[src/rtl/gol_pkg.sv]
// rtl/gol_pkg.sv - shared types and screen constants for the Game of Life display path
package gol_pkg;

    typedef logic [2:0] colour_t;

    localparam int SCREEN_W = 160;
    localparam int SCREEN_H = 120;

    typedef enum logic [2:0] {
        IDLE,
        FETCH,
        WAIT,
        PLOT,
        ADVANCE,
        DONE
    } render_state_t;

    // Counter width for n distinct values, never narrower than one bit
    function automatic int idx_width(input int n);
        return (n > 1) ? $clog2(n) : 1;
    endfunction

endpackage

[src/rtl/board_renderer_if.sv]
// rtl/board_renderer_if.sv - control, board RAM and VGA plot signals of the renderer
interface board_renderer_if #(
    parameter int ADDR_W = 12
);
    import gol_pkg::*;

    logic              start;
    logic              live_only;
    logic              busy;
    logic              done;
    logic [ADDR_W-1:0] mem_addr;
    logic              mem_rdata;
    logic [7:0]        vga_x;
    logic [6:0]        vga_y;
    colour_t           vga_colour;
    logic              vga_plot;

    modport master (
        input  start, live_only, mem_rdata,
        output busy, done, mem_addr, vga_x, vga_y, vga_colour, vga_plot
    );

    modport slave (
        output start, live_only, mem_rdata,
        input  busy, done, mem_addr, vga_x, vga_y, vga_colour, vga_plot
    );

endinterface

[src/rtl/cell_scan_counter.sv]
// rtl/cell_scan_counter.sv - 2-D row-major wrap counter, x fastest
module cell_scan_counter
    import gol_pkg::*;
#(
    parameter int X_N = 2,
    parameter int Y_N = 2,
    parameter int XW  = idx_width(X_N),
    parameter int YW  = idx_width(Y_N)
) (
    input  logic          clk,
    input  logic          rst,
    input  logic          clear,
    input  logic          inc,
    output logic [XW-1:0] x,
    output logic [YW-1:0] y,
    output logic          last
);

    logic x_last;
    logic y_last;

    assign x_last = (x == XW'(X_N - 1));
    assign y_last = (y == YW'(Y_N - 1));
    assign last   = x_last && y_last;

    always_ff @(posedge clk) begin
        if (rst || clear) begin
            x <= '0;
            y <= '0;
        end else if (inc) begin
            if (x_last) begin
                x <= '0;
                y <= y_last ? '0 : y + YW'(1);
            end else begin
                x <= x + XW'(1);
            end
        end
    end

endmodule

[src/rtl/board_renderer.sv]
// rtl/board_renderer.sv - scans the board RAM once per frame and emits VGA plot requests
module board_renderer
    import gol_pkg::*;
#(
    parameter int      X_CELLS     = 50,
    parameter int      Y_CELLS     = 50,
    parameter int      CELL_PX     = 1,
    parameter int      X_ORIGIN    = 0,
    parameter int      Y_ORIGIN    = 0,
    parameter colour_t LIVE_COLOUR = 3'b111,
    parameter colour_t DEAD_COLOUR = 3'b000
) (
    input  logic              clk,
    input  logic              rst,
    board_renderer_if.master  bus
);

    localparam int XW     = idx_width(X_CELLS);
    localparam int YW     = idx_width(Y_CELLS);
    localparam int PW     = idx_width(CELL_PX);
    localparam int ADDR_W = $clog2(X_CELLS * Y_CELLS);

    if (CELL_PX < 1 || CELL_PX > 4) begin : g_bad_cell_px
        $error("board_renderer: CELL_PX must be in 1..4");
    end
    if (X_ORIGIN < 0 || X_ORIGIN + X_CELLS * CELL_PX > SCREEN_W) begin : g_bad_x
        $error("board_renderer: board does not fit horizontally");
    end
    if (Y_ORIGIN < 0 || Y_ORIGIN + Y_CELLS * CELL_PX > SCREEN_H) begin : g_bad_y
        $error("board_renderer: board does not fit vertically");
    end

    render_state_t state;
    logic          live_only_q;
    logic [XW-1:0] cx;
    logic [YW-1:0] cy;
    logic [PW-1:0] px;
    logic [PW-1:0] py;
    logic          cell_last;
    logic          pix_last;
    logic          px_wrap;
    logic [7:0]    base_x;
    logic [7:0]    nxt_x;
    logic [6:0]    base_y;
    logic [6:0]    nxt_y;

    cell_scan_counter #(.X_N(X_CELLS), .Y_N(Y_CELLS)) u_cell_cnt (
        .clk   (clk),
        .rst   (rst),
        .clear (state == IDLE && bus.start),
        .inc   (state == ADVANCE),
        .x     (cx),
        .y     (cy),
        .last  (cell_last)
    );

    cell_scan_counter #(.X_N(CELL_PX), .Y_N(CELL_PX)) u_pix_cnt (
        .clk   (clk),
        .rst   (rst),
        .clear (state == WAIT),
        .inc   (state == PLOT),
        .x     (px),
        .y     (py),
        .last  (pix_last)
    );

    assign bus.mem_addr = ADDR_W'(int'(cy) * X_CELLS + int'(cx));

    // Coordinates of the pixel that follows (px, py) inside the current cell
    always_comb begin
        base_x  = 8'(X_ORIGIN + int'(cx) * CELL_PX);
        base_y  = 7'(Y_ORIGIN + int'(cy) * CELL_PX);
        px_wrap = (px == PW'(CELL_PX - 1));
        nxt_x   = px_wrap ? base_x : base_x + 8'(px) + 8'd1;
        nxt_y   = px_wrap ? base_y + 7'(py) + 7'd1 : base_y + 7'(py);
    end

    always_ff @(posedge clk) begin
        if (rst) begin
            state          <= IDLE;
            live_only_q    <= 1'b0;
            bus.busy       <= 1'b0;
            bus.done       <= 1'b0;
            bus.vga_plot   <= 1'b0;
            bus.vga_x      <= '0;
            bus.vga_y      <= '0;
            bus.vga_colour <= '0;
        end else begin
            bus.done     <= 1'b0;
            bus.vga_plot <= 1'b0;
            case (state)
                IDLE: begin
                    if (bus.start) begin
                        state       <= FETCH;
                        bus.busy    <= 1'b1;
                        live_only_q <= bus.live_only;
                    end
                end
                FETCH: state <= WAIT;
                WAIT: begin
                    if (bus.mem_rdata || !live_only_q) begin
                        state          <= PLOT;
                        bus.vga_plot   <= 1'b1;
                        bus.vga_x      <= base_x;
                        bus.vga_y      <= base_y;
                        bus.vga_colour <= bus.mem_rdata ? LIVE_COLOUR : DEAD_COLOUR;
                    end else begin
                        state <= ADVANCE;
                    end
                end
                PLOT: begin
                    if (pix_last) begin
                        state <= ADVANCE;
                    end else begin
                        bus.vga_plot <= 1'b1;
                        bus.vga_x    <= nxt_x;
                        bus.vga_y    <= nxt_y;
                    end
                end
                ADVANCE: begin
                    if (cell_last) begin
                        state    <= DONE;
                        bus.done <= 1'b1;
                    end else begin
                        state <= FETCH;
                    end
                end
                DONE: begin
                    state    <= IDLE;
                    bus.busy <= 1'b0;
                end
                default: state <= IDLE;
            endcase
        end
    end

endmodule

[src/flat_wrapper.sv]
// flat-port wrapper written by rule: the top's interface ports become plain ports
module board_renderer_flat import gol_pkg::*;
#(
    parameter int      X_CELLS     = 50,
    parameter int      Y_CELLS     = 50,
    parameter int      CELL_PX     = 1,
    parameter int      X_ORIGIN    = 0,
    parameter int      Y_ORIGIN    = 0,
    parameter colour_t LIVE_COLOUR = 3'b111,
    parameter colour_t DEAD_COLOUR = 3'b000
)
  (clk, rst, bus_start, bus_live_only, bus_mem_rdata, bus_busy, bus_done, bus_mem_addr, bus_vga_x, bus_vga_y, bus_vga_colour, bus_vga_plot);
  board_renderer_if #(.ADDR_W(12)) bus_i ();
  input  logic clk;
  input  logic rst;
  input wire logic [$bits(bus_i.start)-1:0] bus_start;
  input wire logic [$bits(bus_i.live_only)-1:0] bus_live_only;
  input wire logic [$bits(bus_i.mem_rdata)-1:0] bus_mem_rdata;
  output wire logic [$bits(bus_i.busy)-1:0] bus_busy;
  output wire logic [$bits(bus_i.done)-1:0] bus_done;
  output wire logic [$bits(bus_i.mem_addr)-1:0] bus_mem_addr;
  output wire logic [$bits(bus_i.vga_x)-1:0] bus_vga_x;
  output wire logic [$bits(bus_i.vga_y)-1:0] bus_vga_y;
  output wire logic [$bits(bus_i.vga_colour)-1:0] bus_vga_colour;
  output wire logic [$bits(bus_i.vga_plot)-1:0] bus_vga_plot;
  assign bus_i.start = bus_start;
  assign bus_i.live_only = bus_live_only;
  assign bus_i.mem_rdata = bus_mem_rdata;
  assign bus_busy = bus_i.busy;
  assign bus_done = bus_i.done;
  assign bus_mem_addr = bus_i.mem_addr;
  assign bus_vga_x = bus_i.vga_x;
  assign bus_vga_y = bus_i.vga_y;
  assign bus_vga_colour = bus_i.vga_colour;
  assign bus_vga_plot = bus_i.vga_plot;
  board_renderer #(.X_CELLS(X_CELLS), .Y_CELLS(Y_CELLS), .CELL_PX(CELL_PX), .X_ORIGIN(X_ORIGIN), .Y_ORIGIN(Y_ORIGIN), .LIVE_COLOUR(LIVE_COLOUR), .DEAD_COLOUR(DEAD_COLOUR)) u_core (.clk(clk), .rst(rst), .bus(bus_i));
endmodule
[config.mk]
export PLATFORM = asap7
export DESIGN_NAME = board_renderer_flat
export DESIGN_NICKNAME = d
export VERILOG_FILES = /design/src/rtl/gol_pkg.sv /design/src/rtl/board_renderer_if.sv /design/src/rtl/cell_scan_counter.sv /design/src/rtl/board_renderer.sv /design/src/flat_wrapper.sv
export SDC_FILE = /design/constraint.sdc
export NUM_CORES = 1
export LEC_CHECK = 0
export BUFFER_PORTS_ARGS = -buffer_cell BUFx3_ASAP7_75t_R
export CELL_PAD_IN_SITES_DETAIL_PLACEMENT = 1
export CELL_PAD_IN_SITES_GLOBAL_PLACEMENT = 1
export CORE_UTILIZATION = 40
export CORNER = TC
export CTS_CLUSTER_SIZE = 20
export DETAILED_ROUTE_END_ITERATION = 7
export PLACE_DENSITY = 0.76
export SYNTH_ARGS = -nofsm -noshare
export SYNTH_HDL_FRONTEND = slang
export SYNTH_SLANG_ARGS = --single-unit
export TNS_END_PERCENT = 20
[constraint.sdc]
# times in ps, capacitances in fF
create_clock -name clk -period 520 [get_ports clk]
set_input_delay 52 -clock clk [delete_from_list [all_inputs] [get_ports clk]]
set_output_delay 52 -clock clk [all_outputs]
set_load 0.5 [all_outputs]
==> metrics.md, run 1 <==
| Metric | Value |
|---|---|
| Final period utilization | `102%` |
| Worst rel slew slack | `63.1%` |
| N_diodes | `0` |
| GRT Util Overall | `6.54%` |
| Status | `finished, violations left` |
| Share of cells above drive strength 1 | `41.8%` |
| Switch Pwr | `0.0483 mW` |
| Sequential Power Share | `50.2%` |
| Clk pwr share | `29.7%` |
| FILL cells | `551` |
| Clock Sinks | `33` |
| CP max-delay cell | `DFFHQNx1` |
| Top-area cell type share of the netlist area | `29.0%` |
| FF+latch count, synth | `33` |
| RSZ-0062 raised after global routing | `true` |
| WP buf/inv | `3` |
| Synth unique cells | `38` |
| Fmax | `1890 MHz` |
| Register area share after synthesis | `29.0%` |
| Worst path top cell family by delay | `XOR/XNOR gates` |
| Startpoint Class | `flip-flop` |
| Initial core utilization | `41.1%` |
| Final Net Count | `308` |
| Gate power share | `20.1%` |
| Final hold slack | `17.0 ps` |
| MaxCap Viol Count | `0` |
| Hold Fails Final Rpt | `0` |
| DRT Pass-1 Iters | `2` |
| Post-route cell area | `38.3 µm²` |
| Vias in the first global route | `2248` |
| Post-Syn Area | `33.2 µm²` |
| Failing checks | `negative setup slack` |
| ANT nets after route | `0` |
| Area Growth Syn to Fin | `15.2%` |
| Largest net degree at the start of global routing | `16` |
| Hold Path Class | `input port to flip-flop` |
| Clock buffer depth | `2` |
| Placement row count | `33` |
| Setup Skew | `4.59 ps` |
| CTS Buf Count | `5` |
| CTS tree | `done` |
| Detailed Route WL | `636 µm` |
| HPWL after DPL | `476 µm` |
| Core Area | `80.8 µm²` |
| Total gr overflow | `0` |
| Worst-Margin Slew | `118 ps` |
| Crit. End Element | `output pin` |
| Worst-path cell chain | `INVx2 > OR3x1 > NAND2x1 > XNOR2x2 > OR2x2 > FAx1 > BUFx3 > XNOR2x2 > XNOR2x2 > AND5x2 > XOR2x1 > BUFx3` |
| Die width | `11.1 µm` |
| Post-route DRC | `0` |
| Critical Path RT | `468 ps` |
| Clock slew at reported path FFs | `33 ps` |
| Asr flop ratio synth | `0%` |
| Ports | `38` |
| Fin cells | `365` |
| Top-count cell post-synth | `DFFHQNx1` |
| Ys flop type | `DFFHQNx1` |
| Critical path's largest stage delay | `64 ps` |
| Vias | `2383` |
| Placed cell areas | `36.9 µm²` |
| Yosys top cell by area | `DFFHQNx1` |
| Cells after Synth | `267` |
| Final setup vio count | `3` |
| PortBufs | `35` |
| Clk root buf | `BUFx2` |
| Most used cell, CP | `XNOR2x2` |
| Net Sw Frac | `26.6%` |
| Crit Path Category | `flip-flop to output pin` |
| H-tree Lvls | `2` |
| FF+latch area | `9.64 µm²` |
| Post-route setup slack | `-9.05 ps` |
| Peak supply drop | `1560 µV` |
| Clock Latency Late Sink | `53 ps` |
| Static leakage | `41.1 nW` |
| Top cells by area, synth | `DFFHQNx1, XNOR2x2, AND4x1, AND3x1, INVx1` |
| Minimum period implied by the final worst setup slack | `529 ps` |
| Wire per inst | `1.74 µm` |
| Yosys warning total | `1` |
| Max FO, Critical Path | `4` |
| Cells after DPL | `353` |
| DIE HEIGHT | `11.1 µm` |
| Die Area | `124 µm²` |
| Top cells by count, synth | `DFFHQNx1, INVx1, BUFx2` |
| Vias per cell | `6.53` |
| Internal power | `0.133 mW` |
| Pwr dens | `4740 nW/µm²` |
| Iter 0 DRT Violations | `69` |
| Multi-input logic area | `19.9 µm²` |
| Avg Cell Area, Syn | `0.124 µm²` |
| Gpl congestion | `0.555` |
| Slew Limit Fails | `0` |
| First-pass GRT wire length | `1060 µm` |
| CP Data Arrival Time | `477 ps` |
## per-stage QoR
step	TNS, ps	total power, mW	util (%)	setup WS, ps
2_1_floorplan	0	0.122	-	47.6
3_3_place_gp	0	0.131	45.7	43.4
3_5_place_dp	0	0.131	45.7	37.0
4_1_cts	-19.8	0.183	47.3	-8.49
5_1_grt	-64.6	0.187	47.4	-25.3
6_report	-19.2	0.181	47.4	-9.05
## power groups by stage
stage / Clock [mW] / Combinational [mW] / Sequential (mW)
finish: 0.0538 / 0.0364 / 0.0911
global route: 0.0566 / 0.0388 / 0.0916
CTS: 0.0547 / 0.0368 / 0.0911
detailed placement: 0 / 0.0366 / 0.0946
global placement: 0 / 0.0364 / 0.0945
floorplan: 0 / 0.0290 / 0.0926
## routing by layer
metal	wire length, µm	track usage, %	vias to the layer above
M6	0	0	0
M5	24	2.24	0
M3	301	12.2	84
M1	-	-	947
M4	33	1.70	26
M2	276	15.7	1326
M7	0	0	-
## final timing paths
check,start,endpoint,slack [ps],depth (start not counted)
worst min register to register,u_core.bus.vga_y[3]$_SDFFE_PP0P_,u_core.bus.vga_y[3]$_SDFFE_PP0P_,58,1
worst max register to register,u_core.state[0]$_SDFFE_PP0P_,u_core.u_cell_cnt.y[3]$_SDFFE_PP0P_,195,6
worst min-delay path,rst,u_core.bus.vga_y[1]$_SDFFE_PP0P_,17,2
worst max-delay path,u_core.u_cell_cnt.y[0]$_SDFFE_PP0P_,bus_mem_addr[10],-9,12
## what timing repair did
action	4_1_cts	5_1_grt
hold buffers	0	0
gates cloned	0	0
setup endpoints to repair	2	3
pin swaps	3	2
setup buffers	4	0
hold endpoints to repair	0	0
resized for setup	5	1
## logic make-up after synthesis
family          after synthesis  share of synthesized area (%)
compound gates               52                           19.2
xor+xnor                     19                           9.21
fa+ha+maj                     8                           4.26
buf+inv                      59                           11.2
flops                        33                           29.0
other cells                   1                          0.132
simple gates                 95                           27.0
## flip-flops by register name, summed over array words and instances, names as in the netlist
register	cells
u_core.bus.busy	1
u_core.u_cell_cnt.y	6
u_core.bus.done	1
u_core.bus.vga_y	7
u_core.bus.vga_x	6
u_core.bus.vga_plot	1
u_core.bus.vga_colour	1
u_core.state	3
u_core.u_cell_cnt.x	6
u_core.live_only_q	1
## placed cells by master (no fill, tap or decap), drive strengths merged, types with 5 or more instances in the layout
cell type,netlist,layout
OR3,14,14
AND4,15,15
XNOR2,12,12
AO21,7,7
BUF,26,57
XOR2,7,7
NAND2,14,14
AND3,17,17
INV,33,33
DFFHQN,33,33
OA211,10,10
OA21,11,11
AOI211,7,7
OR2,7,7
NOR2,10,10
FA,5,5
OAI21,8,8
AND2,11,11
## cell type report
cell class                      instances  share of cell area (%)
Multi-Input combinational cell        174                    51.9
Inverter                               33                    3.85
Timing Repair Buffer                   49                    11.6
Tie cell                                2                   0.228
Sequential cell                        33                    25.2
Clock buffer                            8                    2.21
Tap cell                               66                    5.03
Note: power is estimated with default switching activity, not from simulation.
==> run 2, diff against run 1 <==
PLACE_DENSITY = 0.73   (was 0.76)
==> metrics.md, run 2 (synthesized netlist as in run 1, its figures left out) <==
| Metric | Value |
|---|---|
| Worst-Margin Slew | `118 ps (about the same)` |
| Initial core utilization | `41.1% (unchanged)` |
| Iter 0 DRT Violations | `64 (was 69)` |
| GRT Util Overall | `6.49% (was 6.54%)` |
| Number of flip-flops in the largest register | `7 (unchanged)` |
| ANT nets after route | `0 (unchanged)` |
| Final setup vio count | `0 (was 3)` |
| First-pass GRT wire length | `1050 µm (was 1060 µm)` |
| Core Area | `80.8 µm² (unchanged)` |
| Total gr overflow | `0 (unchanged)` |
| RSZ-0062 raised after global routing | `true (unchanged)` |
| M4 Routed Length | `42 µm (was 33 µm)` |
| Share of cells above drive strength 1 | `43.7% (was 41.8%)` |
| Critical Path RT | `468 ps (about the same)` |
| Final Net Count | `318 (was 308)` |
| Fin cells | `375 (was 365)` |
| Setup Skew | `4.26 ps (was 4.59 ps)` |
| DRT Pass-1 Iters | `4 (was 2)` |
| N_diodes | `0 (unchanged)` |
| HPWL after DPL | `468 µm (was 476 µm)` |
| Worst r2r path cells | `6 (unchanged)` |
| Status | `finished, final reports clean (was finished, violations left)` |
| Post-route cell area | `39.1 µm² (was 38.3 µm²)` |
| Setup_tns | `0 ps (was -19.2 ps)` |
| Vias in the first global route | `2226 (was 2248)` |
| CP Data Arrival Time | `464 ps (was 477 ps)` |
| Critical path startpoint | `u_core.u_cell_cnt.y[0]$_SDFFE_PP0P_ (unchanged)` |
| Clock buffer depth | `2 (unchanged)` |
| Hold Fails Final Rpt | `0 (unchanged)` |
| MaxCap Viol Count | `0 (unchanged)` |
| DIE HEIGHT | `11.1 µm (unchanged)` |
| Clock slew at reported path FFs | `32 ps (was 33 ps)` |
| Tot Pwr | `0.178 mW (was 0.181 mW)` |
| Clock Latency Late Sink | `52 ps (was 53 ps)` |
| Peak supply drop | `1280 µV (was 1560 µV)` |
| Hold Path Class | `input port to flip-flop (unchanged)` |
| Largest net degree at the start of global routing | `16 (unchanged)` |
| Hold Path Cell Cnt | `2 (unchanged)` |
| Placement row count | `33 (unchanged)` |
| Most frequent cells in the layout | `BUFx3, DFFHQNx1, INVx1 (unchanged)` |
| Cells after DPL | `353 (unchanged)` |
| Routed M2 length | `272 µm (was 276 µm)` |
| Fmax | `1940 MHz (was 1890 MHz)` |
| Post-route DRC | `0 (unchanged)` |
| Clk root buf | `BUFx2 (unchanged)` |
| Die Area | `124 µm² (unchanged)` |
| Slew Limit Fails | `0 (unchanged)` |
| Wire per inst | `1.71 µm (was 1.74 µm)` |
| Ports | `38 (unchanged)` |
| Max FO, Critical Path | `4 (unchanged)` |
| Pwr dens | `4550 nW/µm² (was 4740 nW/µm²)` |
| Vias | `2338 (was 2383)` |
| Startpoint Class | `flip-flop (unchanged)` |
| Minimum period implied by the final worst setup slack | `516 ps (was 529 ps)` |
| CTS tree | `done (unchanged)` |
| Most flops, register | `u_core.bus.vga_y (unchanged)` |
| Final period utilization | `99.3% (was 102%)` |
| Crit Path Category | `flip-flop to output pin (unchanged)` |
| Gpl congestion | `0.542 (was 0.555)` |
| Launch point of the worst reg-to-reg path | `u_core.state[0]$_SDFFE_PP0P_ (unchanged)` |
| Crit. End Element | `output pin (unchanged)` |
| Vias per cell | `6.23 (was 6.53)` |
| Hold_sp | `rst (unchanged)` |
| Area Growth Syn to Fin | `17.6% (was 15.2%)` |
| Die width | `11.1 µm (unchanged)` |
| Clock Sinks | `33 (unchanged)` |
| Worst rel slew slack | `63.1% (about the same)` |
| PortBufs | `35 (unchanged)` |
| CTS Buf Count | `5 (unchanged)` |
| Static leakage | `43.0 nW (was 41.1 nW)` |
| Detailed Route WL | `640 µm (was 636 µm)` |
| Placed cell areas | `36.9 µm² (about the same)` |
| Commonest non-fill, non-tap cell in the layout | `BUFx3 (unchanged)` |
| M3 WL post-DR | `303 µm (was 301 µm)` |
| H-tree Lvls | `2 (unchanged)` |
| Final hold slack | `17.7 ps (was 17.0 ps)` |
==> run 2: path summary, 6_finish.rpt <==
check | slack [ps] | to
max | 4 | bus_mem_addr[10]
min | 18 | u_core.state[0]$_SDFFE_PP0P_
max reg2reg | 193 | u_core.u_cell_cnt.y[3]$_SDFFE_PP0P_
min reg2reg | 57 | u_core.bus.vga_y[1]$_SDFFE_PP0P_
==> run 2: what timing repair did <==
item,CTS,global route
endpoints found under the setup margin,3,4
endpoints found under the hold margin,0,0
gates resized for setup,8,0
setup buffers,12,2
pin swaps,9,6
hold buffers,0,0
==> run 2: per-stage QoR <==
step,util [%],setup WS [ps]
after CTS,48.1,-2.16
after floorplan,-,47.6
final,48.4,3.51
after global placement,45.6,44.2
after detailed placement,45.6,35.8
after global routing,48.4,-14.9
==> run 2: layout make-up <==
type                            instances  area, µm²
Clock buffer                            8      0.802
Tap cell                               66       1.92
Fill cell                             577       41.7
Inverter                               33       1.47
Timing Repair Buffer                   59       5.28
Tie cell                                2     0.0875
Multi-Input combinational cell        174       19.9
Sequential cell                        33       9.64
==> run 2: worst max-delay path, stage by stage, from the launching register on <==
cell      delay (ps)
DFFHQNx1          65
INVx2             14
BUFx3             20
OAI21x1           12
NAND2x1           18
XNOR2x2           39
OR2x2             25
FAx1              39
BUFx3             31
XNOR2x2           34
XNOR2x2           32
AND5x2            43
XOR2x1            23
BUFx3             17
==> run 2: per-layer routing <==
layer	global-route usage [%]	vias up	part of all wire [%]
M4	1.76	25	6.6
M6	0	0	0
M3	12.9	80	47
M5	2.00	0	3.4
M1	-	967	-
M2	14.9	1266	43
M7	0	-	0
==> run 2: power by group <==
part	switching (mW)	total, mW	internal, mW
Combinational	0.0168	0.0363	0.0195
Clock	0.0260	0.0508	0.0247
Sequential	0.00514	0.0910	0.0858
Total	0.0479	0.178	0.130
